$ cat config.mk
export PLATFORM = asap7
export DESIGN_NAME = seq1011_tx
export DESIGN_NICKNAME = d
export VERILOG_FILES = /design/src/rtl/seq1011_pkg.sv /design/src/rtl/seq1011_tx_piso_shift.sv /design/src/rtl/seq1011_tx.sv
export SDC_FILE = /design/constraint.sdc
export NUM_CORES = 1
export LEC_CHECK = 0
export BUFFER_PORTS_ARGS = -buffer_cell BUFx2_ASAP7_75t_R
export CORE_MARGIN = 2
export CORE_UTILIZATION = 59
export CORNER = BC
export DETAILED_ROUTE_END_ITERATION = 10
export PLACE_DENSITY = 0.9
export SYNTH_ARGS = -nofsm -noshare
export SYNTH_HDL_FRONTEND = slang
export SYNTH_SLANG_ARGS = --single-unit
$ cat constraint.sdc
# times in ps, capacitances in fF
create_clock -name clk -period 330 [get_ports clk]
set_input_delay 66 -clock clk [delete_from_list [all_inputs] [get_ports clk]]
set_output_delay 66 -clock clk [all_outputs]
set_load 1 [all_outputs]
$ cat src/rtl/seq1011_pkg.sv
// Shared constants for the 1011 frame transmitter: state encoding,
// preamble pattern and a small sizing helper.
package seq1011_pkg;

  typedef logic [1:0] state_t;

  localparam state_t ST_IDLE = 2'd0;
  localparam state_t ST_PRE  = 2'd1;
  localparam state_t ST_DATA = 2'd2;
  localparam state_t ST_GAP  = 2'd3;

  localparam logic [3:0] PREAMBLE = 4'b1011;
  localparam int         PRE_LEN  = 4;

  function automatic int max3(input int a, input int b, input int c);
    int m;
    m = (a > b) ? a : b;
    return (m > c) ? m : c;
  endfunction

endpackage

$ cat src/rtl/seq1011_tx_piso_shift.sv
// Parallel-load, serial-out shift register (MSB first, zero fill).
// Exposes the MSB it will hold after the current edge so the caller can register it.
module piso_shift
  import seq1011_pkg::*;
#(
  parameter int WIDTH = 8
) (
  input  logic             clk,
  input  logic             rst_i,
  input  logic             load_i,
  input  logic             shift_i,
  input  logic [WIDTH-1:0] data_i,
  output logic             sdo_d_o
);

  logic [WIDTH-1:0] sr_q, sr_d;

  always_comb begin
    sr_d = sr_q;
    if (load_i) begin
      sr_d = data_i;
    end else if (shift_i) begin
      sr_d = sr_q << 1;
    end
  end

  always_ff @(posedge clk) begin
    if (rst_i) begin
      sr_q <= '0;
    end else begin
      sr_q <= sr_d;
    end
  end

  assign sdo_d_o = sr_d[WIDTH-1];

endmodule

$ cat src/rtl/seq1011_tx.sv
// Serial frame transmitter: preamble 1011, data word MSB-first, then GAP zeros.
// x is registered from next-state values so it changes only on the clock edge.
module seq1011_tx
  import seq1011_pkg::*;
#(
  parameter int WIDTH = 8,
  parameter int GAP   = 2
) (
  input  logic             clk,
  input  logic             reset,
  input  logic [WIDTH-1:0] data_in,
  input  logic             valid,
  output logic             ready,
  output logic             x,
  output logic             busy,
  output logic             done
);

  localparam int CW = $clog2(max3(WIDTH, GAP, PRE_LEN));

  state_t        state_q, state_d;
  logic [CW-1:0] cnt_q, cnt_d;
  logic          x_q, x_d;
  logic          load, shift, sdo_d;

  piso_shift #(.WIDTH(WIDTH)) u_piso (
    .clk     (clk),
    .rst_i   (reset),
    .load_i  (load),
    .shift_i (shift),
    .data_i  (data_in),
    .sdo_d_o (sdo_d)
  );

  always_comb begin
    state_d = state_q;
    cnt_d   = cnt_q;
    load    = 1'b0;
    shift   = 1'b0;
    case (state_q)
      ST_IDLE: begin
        if (valid) begin
          state_d = ST_PRE;
          cnt_d   = CW'(PRE_LEN - 1);
          load    = 1'b1;
        end
      end
      ST_PRE: begin
        if (cnt_q == '0) begin
          state_d = ST_DATA;
          cnt_d   = CW'(WIDTH - 1);
        end else begin
          cnt_d = cnt_q - 1'b1;
        end
      end
      ST_DATA: begin
        shift = 1'b1;
        if (cnt_q == '0) begin
          state_d = ST_GAP;
          cnt_d   = CW'(GAP - 1);
        end else begin
          cnt_d = cnt_q - 1'b1;
        end
      end
      ST_GAP: begin
        if (cnt_q == '0) begin
          state_d = ST_IDLE;
        end else begin
          cnt_d = cnt_q - 1'b1;
        end
      end
      default: begin
        state_d = ST_IDLE;
        cnt_d   = '0;
      end
    endcase
  end

  // Output bit for the upcoming cycle, decoded from the values about to be stored.
  always_comb begin
    case (state_d)
      ST_PRE:  x_d = PREAMBLE[cnt_d[1:0]];
      ST_DATA: x_d = sdo_d;
      default: x_d = 1'b0;
    endcase
  end

  always_ff @(posedge clk) begin
    if (reset) begin
      state_q <= ST_IDLE;
      cnt_q   <= '0;
      x_q     <= 1'b0;
    end else begin
      state_q <= state_d;
      cnt_q   <= cnt_d;
      x_q     <= x_d;
    end
  end

  assign x     = x_q;
  assign ready = (state_q == ST_IDLE);
  assign busy  = (state_q != ST_IDLE);
  assign done  = (state_q == ST_GAP) && (cnt_q == CW'(GAP - 1));

endmodule

==> results of run 1 <==
## cells in the final DEF (no fill, tap or decap)
| master | n |
|---|---|
| OA21x2_ASAP7_75t_R | 10 |
| NAND2x1_ASAP7_75t_R | 11 |
| BUFx2_ASAP7_75t_R | 17 |
| AO33x2_ASAP7_75t_R | 1 |
| AND3x1_ASAP7_75t_R | 4 |
| AO32x1_ASAP7_75t_R | 1 |
| AO31x2_ASAP7_75t_R | 1 |
| DFFHQNx1_ASAP7_75t_R | 14 |
| OR3x1_ASAP7_75t_R | 2 |
| OR4x2_ASAP7_75t_R | 1 |
| INVx2_ASAP7_75t_R | 1 |
| NOR3x1_ASAP7_75t_R | 1 |
| AND2x2_ASAP7_75t_R | 2 |
| NAND3x2_ASAP7_75t_R | 1 |
| BUFx4f_ASAP7_75t_R | 1 |
| OR2x2_ASAP7_75t_R | 5 |
| AOI211x1_ASAP7_75t_R | 1 |
| NOR2x1_ASAP7_75t_R | 3 |
| OR4x1_ASAP7_75t_R | 1 |
| INVx1_ASAP7_75t_R | 8 |
| AOI21x1_ASAP7_75t_R | 5 |
| AND4x1_ASAP7_75t_R | 1 |
| AO21x1_ASAP7_75t_R | 5 |
| OAI21x1_ASAP7_75t_R | 1 |
| OA211x2_ASAP7_75t_R | 6 |
## worst max-delay path, stage by stage (launching register included)
cell                  delay (ps)
DFFHQNx1_ASAP7_75t_R          69
NAND2x1_ASAP7_75t_R           33
INVx1_ASAP7_75t_R             15
BUFx2_ASAP7_75t_R             17
## path summary, 6_finish.rpt
kind	from	slack [ps]	endpoint	cells past startpoint
hold / removal	u_piso.sr_q[3]$_SDFFE_PP0P_	48	u_piso.sr_q[4]$_SDFFE_PP0P_	2
setup reg to reg	state_q[0]$_SDFF_PP0_	128	x$_SDFF_PP0_	4
setup / recovery	state_q[1]$_SDFF_PP0_	97	ready	3
hold reg to reg	u_piso.sr_q[3]$_SDFFE_PP0P_	48	u_piso.sr_q[4]$_SDFFE_PP0P_	2
## routing by layer
layer,vias to the layer above,part of all wire (%),track usage [%]
M1,341,-,-
M2,447,36,8.70
M3,60,43,6.77
M4,12,12,1.83
M5,0,7.5,2.27
M6,0,0,0
M7,-,0,0
## cell families after synthesis
| group | share of synthesized area (%) |
|---|---|
| and+or+nand+nor | 26.6 |
| AOI/OAI and AO/OA | 30.0 |
| DFF | 34.7 |
| buffers and inverters | 8.79 |
## per-stage QoR
step           instances  worst slack [ps]
2_1_floorplan         91               151
3_3_place_gp         130               119
3_5_place_dp         130               118
4_1_cts              134              98.9
5_1_grt              134              89.7
6_report             134              96.6
## cell type report
cell class	count	share of cell area, %
Multi-Input combinational cell	63	49.8
Sequential cell	14	30.5
Timing Repair Buffer	14	7.63
Tap cell	30	6.54
Inverter	9	3.05
Clock buffer	4	2.51
## power groups by stage
stage	clock network [mW]	registers, mW	logic, mW
after floorplan	0	0.106	0.130
after global placement	0	0.121	0.123
after detailed placement	0	0.121	0.124
after CTS	0.0414	0.118	0.124
after global routing	0.0434	0.120	0.130
final	0.0414	0.118	0.124
## state kept, by name, summed over array words and instances (netlist names)
register,count
state_q,2
u_piso.sr_q,8
x,1
cnt_q,3
==> run summary, run 1 <==
RUN STATUS
------------------------------------------------------------------------------------------------------
Status .................................................................................. finished clean

LOGIC SYNTHESIS
------------------------------------------------------------------------------------------------------
Synthesized area per cell ...............................................................    0.129 um2
Async set-or-reset flop fraction in the synthesized netlist .............................           0%
Top FF cell, synth ...................................................................... DFFHQNx1_ASAP7_75t_R
Commonest cells post-synth .............................................................. DFFHQNx1_ASAP7_75t_R, NAND2x1_ASAP7_75t_R, OA21x2_ASAP7_75t_R
Syn Std Cell Area .......................................................................     11.8 um2
Synthesized instance count ..............................................................           91
Leading cell type by number of instances after synthesis ................................ DFFHQNx1_ASAP7_75t_R
Synth unique cells ......................................................................           27
Net count after synthesis ...............................................................          102
Share of synthesized area occupied by flip-flops and latches ............................        34.7%
Leading area contributor after synthesis ................................................ DFFHQNx1_ASAP7_75t_R
Fraction of synthesized cell area taken by the top area cell type .......................        34.7%
Top cells by area, synth ................................................................ DFFHQNx1_ASAP7_75t_R, OA21x2_ASAP7_75t_R, NAND2x1_ASAP7_75t_R
Synthesis warning total .................................................................            1
Seq cells post-synth ....................................................................           14

PWR
------------------------------------------------------------------------------------------------------
Peak VDD IR .............................................................................      5.66 mV
Power per cell area ..................................................................... 21200 nW/um2
Net switching component of the power ....................................................     0.108 mW
Proportion of power drawn by flip-flops and latches .....................................        41.7%
Leakage power summed over all cells .....................................................      7.92 nW
Share of power burned in combinational logic ............................................        43.8%
Total internal power ....................................................................     0.176 mW
Final Power .............................................................................     0.284 mW
Switching power share of the total ......................................................        38.1%
Clock share of power ....................................................................        14.6%

ROUTE
------------------------------------------------------------------------------------------------------
Post-detailed-route wirelength per cell .................................................      1.58 um
Routed vias .............................................................................          860
Antenna-violating nets left .............................................................            0
First-pass iteration count of the detailed router .......................................            2
Total routed wirelength .................................................................       212 um
Number of vias per cell after detailed routing ..........................................         6.42
Routed length on M4 .....................................................................        26 um
First-iteration detailed-routing DRC count ..............................................           38
Routed M2 length ........................................................................        76 um
M3 routed wirelength ....................................................................        91 um
Count of unresolved DRC violations after routing ........................................            0

WORST SETUP PATH
------------------------------------------------------------------------------------------------------
Data arrival time at the worst-slack endpoint ...........................................       167 ps
Required time worst endpoint ............................................................       264 ps
Setup Crit Path Kind .................................................................... register to primary output
CP Capture Type ......................................................................... primary output
Element type at the critical path start .................................................     register
Highest fanout seen on the critical path ................................................           12

FLOORPLANNING
------------------------------------------------------------------------------------------------------
Vert. Die Dim ...........................................................................      8.47 um
Row count ...............................................................................           15
Initial Util ............................................................................        66.5%
Area of the die .........................................................................     71.7 um2
Placeable core region ...................................................................     17.7 um2
Top Ports ...............................................................................           15
Horizontal extent of the die ............................................................      8.47 um

GLOBAL ROUTING
------------------------------------------------------------------------------------------------------
GRT Util Overall ........................................................................        3.97%
Global-route congestion overflow total ..................................................            0
Pin count of the biggest net entering global routing ....................................           13
Vias in the first global route ..........................................................          782
Wire length of the first global-routing pass ............................................       356 um

FINISH
------------------------------------------------------------------------------------------------------
Area used by multi-input combinational logic ............................................     6.66 um2
Post-route cell area ....................................................................     13.4 um2
Area Overhead vs Synth ..................................................................        13.6%
Area taken by flip-flops and latches ....................................................     4.08 um2
Number of fill cells ....................................................................           85
Fraction of layout instances using a drive strength above 1 .............................        44.2%
Antenna diode count .....................................................................            0
Net count, final ........................................................................          116
Core Util, Final ........................................................................        75.6%

TIMING
------------------------------------------------------------------------------------------------------
Maximum frequency from static timing analysis ...........................................     4280 MHz
Max-slew violation count ................................................................            0
Accumulated negative setup slack ........................................................         0 ps
Tmin final ..............................................................................       233 ps
Setup violators final ...................................................................            0
Slew at the pin closest to its max-slew limit ...........................................      84.1 ps
Fin Hold WS .............................................................................      48.3 ps
Fin. Hold Viols .........................................................................            0
Final Cycle Share .......................................................................        70.7%
Worst clock skew ........................................................................      1.64 ps
Unrepaired setup endpoints after global routing .........................................           no
Max transition margin ...................................................................        73.7%

CLOCK TREE
------------------------------------------------------------------------------------------------------
Clock transition at the register clock pins on the worst setup and hold paths after CTS .        19 ps
Total CTS buffers .......................................................................            3
Worst-Skew Late Latency .................................................................        31 ps
Clk sink count ..........................................................................           14
Hold Buf Count CTS ......................................................................            0
Buffers from clock root to sink, at most ................................................            2
H-tree levels ...........................................................................            1
Postcts setup bufs ......................................................................            0
Count of instances resized after the clock tree is built ................................            0
TritonCTS clock tree ....................................................................         done
Library cell used as clock root buffer .................................................. BUFx2_ASAP7_75t_R

PLACEMENT
------------------------------------------------------------------------------------------------------
Total cell area at the placement stage ..................................................     13.0 um2
HPWL after detailed placement ...........................................................       168 um
Port-buffer cells .......................................................................           14
Final weighted congestion of routability-driven global placement ........................        0.507

WORST HOLD PATH
------------------------------------------------------------------------------------------------------
Worst hold path type .................................................................... register to register

JOB
------------------------------------------------------------------------------------------------------
Max cap viols ...........................................................................            0

No activity file was read; power rests on OpenSTA's default activity.
==> inputs of run 2 (changes only) <==
- CORE_UTILIZATION: 59 -> 55
- PLACE_DENSITY: 0.9 -> 0.85
- clock period: 330 -> 220 ps (I/O delays scaled with it)
==> run 2 against run 1 <==
  * Clock-buffer cell count decreased by 1
  * Total power up 47%
  * Die area up 3.8%
  * Largest power group unchanged
  * Critical endpoint unchanged
  * Via count grew 0.47%
  * Clock power up 17%
  * Setup slack got worse by 83 ps
  * Critical path depth did not move
  * First-iteration DRC count grew 24%
==> run summary, run 2 (synthesized netlist as in run 1, its figures left out) <==
RUN STATUS
------------------------------------------------------------------------------------------------------
Status .................................................................................. finished clean

TIMING
------------------------------------------------------------------------------------------------------
Fin. Hold Viols .........................................................................            0   unchanged
Unrepaired setup endpoints after global routing .........................................           no
Max-slew violation count ................................................................            0   unchanged
Fin Hold WS .............................................................................      30.8 ps   -17.5 ps
Worst clock skew ........................................................................      2.37 ps   +0.732 ps
Maximum frequency from static timing analysis ...........................................     4840 MHz
Final Cycle Share .......................................................................        94.0%
Tmin final ..............................................................................       207 ps
Fin worst setup slack ...................................................................      13.2 ps   -83.4 ps
Slew at the pin closest to its max-slew limit ...........................................      80.6 ps   -3.55 ps
Accumulated negative setup slack ........................................................         0 ps   unchanged
Setup violators final ...................................................................            0   unchanged
Max transition margin ...................................................................        74.8%   +1.1 points

FINISH
------------------------------------------------------------------------------------------------------
Non-filler instance count after layout ..................................................          137   +2.2%
Area used by multi-input combinational logic ............................................     6.66 um2   unchanged
Core Util, Final ........................................................................        68.9%   -6.7 points
Commonest non-fill, non-tap cell in the layout .......................................... BUFx2_ASAP7_75t_R
Number of fill cells ....................................................................          116   +36%
Registers with the most flip-flops ...................................................... u_piso.sr_q: 8 flops, cnt_q: 3 flops, state_q: 2 flops
Largest Register ........................................................................  u_piso.sr_q
Area Overhead vs Synth ..................................................................        14.6%
Area taken by flip-flops and latches ....................................................     4.08 um2   unchanged
Antenna diode count .....................................................................            0   unchanged
Commonest cells after routing, fill and taps aside ...................................... BUFx2_ASAP7_75t_R, DFFHQNx1_ASAP7_75t_R, NAND2x1_ASAP7_75t_R
Net count, final ........................................................................          118   +1.7%
Flip-flop count of the largest register, all copies and words added .....................            8   unchanged
Fraction of layout instances using a drive strength above 1 .............................        44.8%   +0.53 points

ROUTE
------------------------------------------------------------------------------------------------------
Post-detailed-route wirelength per cell .................................................      1.51 um   -4.5%
First-pass iteration count of the detailed router .......................................            2   unchanged
Antenna-violating nets left .............................................................            0   unchanged
Routed vias .............................................................................          864   +0.47%
Count of unresolved DRC violations after routing ........................................            0   unchanged
First-iteration detailed-routing DRC count ..............................................           47   +24%
M3 routed wirelength ....................................................................        92 um   +1.1%
Routed length on M4 .....................................................................        24 um   -7.7%
Total routed wirelength .................................................................       207 um   -2.4%
Routed M2 length ........................................................................        79 um   +3.9%
Number of vias per cell after detailed routing ..........................................         6.31   -1.7%

GLOBAL ROUTING
------------------------------------------------------------------------------------------------------
Pin count of the biggest net entering global routing ....................................           13   unchanged
Global-route congestion overflow total ..................................................            0   unchanged
Vias in the first global route ..........................................................          807   +3.2%
GRT Util Overall ........................................................................        3.32%   -0.65 points
Wire length of the first global-routing pass ............................................       331 um   -7.0%

WORST SETUP PATH
------------------------------------------------------------------------------------------------------
Element type at the critical path start .................................................     register
Max stage delay cell, worst path ........................................................ DFFHQNx1_ASAP7_75t_R
CP Capture Type ......................................................................... primary output
Critical path, cell by cell ............................................................. NAND2x1, INVx1, BUFx2
Highest fanout seen on the critical path ................................................           12   unchanged
Required time worst endpoint ............................................................       176 ps   -88 ps
CP max stage delay ......................................................................        70 ps   about the same
Setup Crit Path Kind .................................................................... register to primary output
Data arrival time at the worst-slack endpoint ...........................................       163 ps   -5 ps

PLACEMENT
------------------------------------------------------------------------------------------------------
HPWL after detailed placement ...........................................................       162 um   -3.4%
Port-buffer cells .......................................................................           14   unchanged
Worst slack at placement ................................................................      41.5 ps   -76.6 ps
Number of cells after detailed placement ................................................          134   +3.1%
Final weighted congestion of routability-driven global placement ........................        0.524   +3.3%

CLOCK TREE
------------------------------------------------------------------------------------------------------
Clk sink count ..........................................................................           14   unchanged
TritonCTS clock tree ....................................................................         done
Worst-Skew Late Latency .................................................................        31 ps   about the same
Library cell used as clock root buffer .................................................. BUFx2_ASAP7_75t_R
Postcts setup bufs ......................................................................            0   unchanged
Buffers from clock root to sink, at most ................................................            2   unchanged
Hold Buf Count CTS ......................................................................            0   unchanged
H-tree levels ...........................................................................            1   unchanged
Clock transition at the register clock pins on the worst setup and hold paths after CTS .        18 ps   about the same
Count of instances resized after the clock tree is built ................................            0   unchanged
Total CTS buffers .......................................................................            3   unchanged

PWR
------------------------------------------------------------------------------------------------------
Share of power burned in combinational logic ............................................        47.2%   +3.4 points
Total internal power ....................................................................     0.257 mW   +46%
Peak VDD IR .............................................................................      6.62 mV   +17%
Clock share of power ....................................................................        11.6%   -3.0 points
Leakage power summed over all cells .....................................................      8.02 nW   +1.3%
Proportion of power drawn by flip-flops and latches .....................................        41.2%   -0.5 points
Switching power share of the total ......................................................        38.2%   +0.13 points
Power per cell area ..................................................................... 30800 nW/um2   +45%
Net switching component of the power ....................................................     0.159 mW   +47%

FLOORPLANNING
------------------------------------------------------------------------------------------------------
Initial Util ............................................................................        60.1%   -6.4 points
Top Ports ...............................................................................           15   unchanged
Row count ...............................................................................           16   +1
Placeable core region ...................................................................     19.6 um2   +11%
Vert. Die Dim ...........................................................................      8.63 um   +1.9%
Horizontal extent of the die ............................................................      8.63 um   +1.9%
Area of the die .........................................................................     74.4 um2   +3.8%

WORST HOLD PATH
------------------------------------------------------------------------------------------------------
Worst hold path type .................................................................... input pin to register

JOB
------------------------------------------------------------------------------------------------------
Max cap viols ...........................................................................            0   unchanged

## run 2: cell count changes in the layout (fill, tap and decap cells not counted), sizes merged
cell,delta
BUF,+1
## run 2: cell type report
cell class,instances,area share (%)
multi-input combinational,63,49.4
sequential,14,30.2
timing repair buffer,16,8.86
tap,32,6.91
inverter,9,3.02
clock buffer,3,1.62
## run 2: power by group through the flow
| stage | registers (mW) | clock network [mW] | logic (mW) |
|---|---|---|---|
| 2_1_floorplan | 0.159 | 0 | 0.195 |
| 3_5_place_dp | 0.175 | 0 | 0.196 |
| 4_1_cts | 0.171 | 0.0484 | 0.197 |
| 5_1_grt | 0.174 | 0.0515 | 0.205 |
| 3_3_place_gp | 0.174 | 0 | 0.195 |
| 6_report | 0.171 | 0.0485 | 0.196 |
## run 2: path summary, 6_finish.rpt
kind | start | to | slack (ps) | depth (start not counted)
hold / removal | reset | u_piso.sr_q[5]$_SDFFE_PP0P_ | 31 | 2
hold reg to reg | u_piso.sr_q[2]$_SDFFE_PP0P_ | u_piso.sr_q[2]$_SDFFE_PP0P_ | 48 | 2
setup reg to reg | state_q[0]$_SDFF_PP0_ | u_piso.sr_q[7]$_SDFF_PP0_ | 44 | 5
setup / recovery | state_q[0]$_SDFF_PP0_ | ready | 13 | 3
## run 2: per-stage QoR
stage / power [mW] / cell area, um2
2_1_floorplan: 0.354 / 11.8
6_report: 0.416 / 13.5
3_3_place_gp: 0.369 / 13.3
5_1_grt: 0.430 / 13.5
4_1_cts: 0.417 / 13.5
3_5_place_dp: 0.372 / 13.3
## run 2: metal layers
layer,track usage (%),share of wire (%)
M2,7.31,38
M7,0,0
M3,5.82,44
M4,1.55,12
M5,1.57,4.8
M6,0,0
## run 2: critical path: cells and delay by family (launching register included)
family / cells / cell delay, ps
DFF: 1 / 70
and+or+nand+nor: 1 / 29
buffers and inverters: 2 / 32
==> inputs of run 3 (changes only) <==
- ABC_AREA: not set -> 0
- SYNTH_HIERARCHICAL: not set -> 1
- SYNTH_MINIMUM_KEEP_SIZE: not set -> 0
==> run 3 against run 2 <==
  * Combinational power rose by 31%
  * Utilization rose by 0.22 points
  * First-iteration DRC count fell by 13%
  * Non-clock buffer count rose by 1
  * Design area rose by 1.5%
  * Clock-buffer cell count rose by 1
  * Sequential power rose by 11%
  * Worst hold slack got worse by 7.9 ps
  * Cell count rose by 3.6%
  * Critical path type unchanged
  * Highest routed layer unchanged
==> run summary, run 3 <==
LOGIC SYNTHESIS
------------------------------------------------------------------------------------------------------
Post-synthesis share of cell area spent on xor and xnor gates ...........................        1.47%   +1.5 points
Fraction of synthesized cell area taken by the top area cell type .......................        34.3%   -0.38 points
Synth unique cells ......................................................................           28   +3.7%
Top cells by area, synth ................................................................ DFFHQNx1_ASAP7_75t_R, NAND2x1_ASAP7_75t_R, AND2x2_ASAP7_75t_R
Leading cell type by number of instances after synthesis ................................ NAND2x1_ASAP7_75t_R
Async set-or-reset flop fraction in the synthesized netlist .............................           0%   unchanged
Post-synthesis adder-cell area fraction .................................................           0%   unchanged
Top FF cell, synth ...................................................................... DFFHQNx1_ASAP7_75t_R
Seq cells post-synth ....................................................................           14   unchanged
Share of synthesized area occupied by flip-flops and latches ............................        34.3%   -0.38 points
Leading area contributor after synthesis ................................................ DFFHQNx1_ASAP7_75t_R
Commonest cells post-synth .............................................................. NAND2x1_ASAP7_75t_R, DFFHQNx1_ASAP7_75t_R, AND2x2_ASAP7_75t_R
Synthesized instance count ..............................................................           95   +4.4%
Synthesized area per cell ...............................................................    0.125 um2   -3.1%
Main combinational cell family by area after synthesis .................................. simple AND/OR/NAND/NOR gates
Basic-gate share of the synthesized area counting and, or, nand and nor cells ...........        32.6%   +5.9 points
Synthesis warning total .................................................................           33   +32
Net count after synthesis ...............................................................          106   +3.9%
Complex-gate fraction of the synthesized area ...........................................        20.3%   -9.6 points
Syn Std Cell Area .......................................................................     11.9 um2   +1.1%

CLOCK TREE
------------------------------------------------------------------------------------------------------
Buffers from clock root to sink, at most ................................................            2   unchanged
Total CTS buffers .......................................................................            3   unchanged
Clock transition at the register clock pins on the worst setup and hold paths after CTS .        19 ps   about the same
Clk sink count ..........................................................................           14   unchanged
Library cell used as clock root buffer .................................................. BUFx2_ASAP7_75t_R
Count of instances resized after the clock tree is built ................................            0   unchanged
TritonCTS clock tree ....................................................................         done
Hold Buf Count CTS ......................................................................            0   unchanged
H-tree levels ...........................................................................            1   unchanged
Worst-Skew Late Latency .................................................................        31 ps   about the same
Postcts setup bufs ......................................................................            0   unchanged

PWR
------------------------------------------------------------------------------------------------------
Power per cell area ..................................................................... 37000 nW/um2   +20%
Leakage power summed over all cells .....................................................      8.43 nW   +5.1%
Peak VDD IR .............................................................................      11.0 mV   +66%

ROUTE
------------------------------------------------------------------------------------------------------
Post-detailed-route wirelength per cell .................................................      1.43 um   -5.4%
Number of vias per cell after detailed routing ..........................................         5.76   -8.7%
Total routed wirelength .................................................................       203 um   -1.9%
First-pass iteration count of the detailed router .......................................            3   +1
Count of unresolved DRC violations after routing ........................................            0   unchanged
First-iteration detailed-routing DRC count ..............................................           41   -13%
Routed vias .............................................................................          818   -5.3%
Antenna-violating nets left .............................................................            0   unchanged

FINISH
------------------------------------------------------------------------------------------------------
Registers with the most flip-flops ...................................................... u_piso/sr_q: 8 flops, cnt_q: 3 flops, state_q: 2 flops
Commonest cells after routing, fill and taps aside ...................................... BUFx2_ASAP7_75t_R, NAND2x1_ASAP7_75t_R, DFFHQNx1_ASAP7_75t_R
Antenna diode count .....................................................................            0   unchanged
Area Overhead vs Synth ..................................................................        15.1%
Flip-flop count of the largest register, all copies and words added .....................            8   unchanged
Post-route cell area ....................................................................     13.7 um2   +1.5%
Non-filler instance count after layout ..................................................          142   +3.6%
Largest Register ........................................................................  u_piso/sr_q
Commonest non-fill, non-tap cell in the layout .......................................... BUFx2_ASAP7_75t_R
Fraction of layout instances using a drive strength above 1 .............................        40.0%   -4.8 points
Net count, final ........................................................................          122   +3.4%

TIMING
------------------------------------------------------------------------------------------------------
Maximum frequency from static timing analysis ...........................................     5150 MHz   +6.5%
Final Cycle Share .......................................................................        88.2%   -5.8 points
Unrepaired setup endpoints after global routing .........................................           no
Slew at the pin closest to its max-slew limit ...........................................      61.4 ps   -19.2 ps
Accumulated negative setup slack ........................................................         0 ps   unchanged
Fin. Hold Viols .........................................................................            0   unchanged
Tmin final ..............................................................................       194 ps   -12.7 ps
Setup violators final ...................................................................            0   unchanged
Worst clock skew ........................................................................      1.77 ps   -0.599 ps
Fin Hold WS .............................................................................      22.9 ps   -7.93 ps
Max transition margin ...................................................................        80.8%   +6.0 points
Max-slew violation count ................................................................            0   unchanged

GLOBAL ROUTING
------------------------------------------------------------------------------------------------------
Vias in the first global route ..........................................................          794   -1.6%
Pin count of the biggest net entering global routing ....................................           12   -1
Global-route congestion overflow total ..................................................            0   unchanged
Wire length of the first global-routing pass ............................................       336 um   +1.5%
GRT Util Overall ........................................................................        3.46%   +0.14 points

WORST SETUP PATH
------------------------------------------------------------------------------------------------------
Data arrival time at the worst-slack endpoint ...........................................       150 ps   -13 ps
Number of cells on the worst reg-to-reg path ............................................            7   +2
Setup slack, reg-to-reg .................................................................        42 ps   -2 ps
Highest fanout seen on the critical path ................................................            8   -4
Worst r2r dst ........................................................................... x$_SDFF_PP0_
Element type at the critical path start .................................................     register
Worst setup path startpoint ............................................................. cnt_q[1]$_SDFF_PP0_
FF-to-FF Start .......................................................................... state_q[1]$_SDFF_PP0_
Critical path, cell by cell ............................................................. NAND2x1, OR4x1, INVx1, BUFx2
CP Capture Type ......................................................................... primary output
Required time worst endpoint ............................................................       176 ps   about the same
Max stage delay cell, worst path ........................................................ DFFHQNx1_ASAP7_75t_R
Setup Crit Path Kind .................................................................... register to primary output
CP max stage delay ......................................................................        59 ps   -11 ps

FLOORPLANNING
------------------------------------------------------------------------------------------------------
Row count ...............................................................................           16   unchanged
Vert. Die Dim ...........................................................................      8.65 um   +0.29%
Area of the die .........................................................................     74.9 um2   +0.58%
Placeable core region ...................................................................     19.8 um2   +1.2%
Horizontal extent of the die ............................................................      8.65 um   +0.29%
Top Ports ...............................................................................           15   unchanged
Initial Util ............................................................................        60.1%   about the same

WORST HOLD PATH
------------------------------------------------------------------------------------------------------
Worst hold path endpoint ................................................................ u_piso/sr_q[6]$_SDFFE_PP0P_
Worst Min Path Start ....................................................................   data_in[6]
Cells on Worst Hold Path ................................................................            2   unchanged
Worst hold path type .................................................................... input pin to register

PLACEMENT
------------------------------------------------------------------------------------------------------
HPWL after detailed placement ...........................................................       164 um   +0.68%
Final weighted congestion of routability-driven global placement ........................        0.488   -6.9%
Total cell area at the placement stage ..................................................     13.4 um2   +0.66%
Port-buffer cells .......................................................................           14   unchanged
Number of cells after detailed placement ................................................          138   +3.0%

JOB
------------------------------------------------------------------------------------------------------
Max cap viols ...........................................................................            0   unchanged

RUN STATUS
------------------------------------------------------------------------------------------------------
Status .................................................................................. finished clean

==> run 3: changes by cell type in the layout (fill, tap and decap cells not counted), sizes merged, moves of 4 or more <==
cell and change:
AND2 +8, AO32 +5, NAND2 +6, OA21 -6, OA211 -5, OR2 -4
==> run 3: per-stage QoR <==
step	utilization, %	worst slack [ps]	power (mW)
after floorplan	-	31.9	0.435
after global placement	67.4	42.3	0.445
after detailed placement	67.4	39.1	0.449
after CTS	69.1	25.4	0.509
after global routing	69.1	19.1	0.525
final	69.1	25.9	0.507
==> run 3: cell type report <==
cell class                      count  area [um2]
Clock buffer                        4       0.335
Fill cell                         112        6.12
Inverter                           11       0.598
Multi-Input combinational cell     64        6.47
Sequential cell                    14        4.08
Tap cell                           32       0.933
Timing Repair Buffer               17        1.28
==> run 3: cells by family (layout without fill, tap and decap cells) <==
| kind of cell | count (synthesis) | count (layout) |
|---|---|---|
| AOI/OAI and AO/OA | 21 | 21 |
| xor gates and xnor gates | 1 | 1 |
| buffers and inverters | 17 | 32 |
| DFF | 14 | 14 |
| and+or+nand+nor | 42 | 42 |
==> run 3: worst max-delay path: cells and delay by family (launching register included) <==
kind,cells,cell delay (ps)
buffers and inverters,2,20
and+or+nand+nor,2,39
DFF,1,59
==> run 3: power by group <==
part           switching (mW)  internal (mW)
Combinational           0.131          0.126
Clock                  0.0325         0.0293
Sequential             0.0351          0.154
==> run 3: metal layers <==
layer  global-route usage [%]  part of all wire, %  wire length, um
M7                          0                    0                0
M6                          0                    0                0
M5                       1.41                  3.9                8
M4                       2.36                  9.9               20
M3                       6.14                   45               92
M2                       7.11                   40               81
==> run 3: worst max-delay path by stage <==
stage	end	slack [ps]	depth (start not counted)
finish	done	26	4
CTS	done	25	4
global placement	x$_SDFF_PP0_	42	7
global route	done	19	4
detailed placement	x$_SDFF_PP0_	39	7
floorplan	x$_SDFF_PP0_	32	9
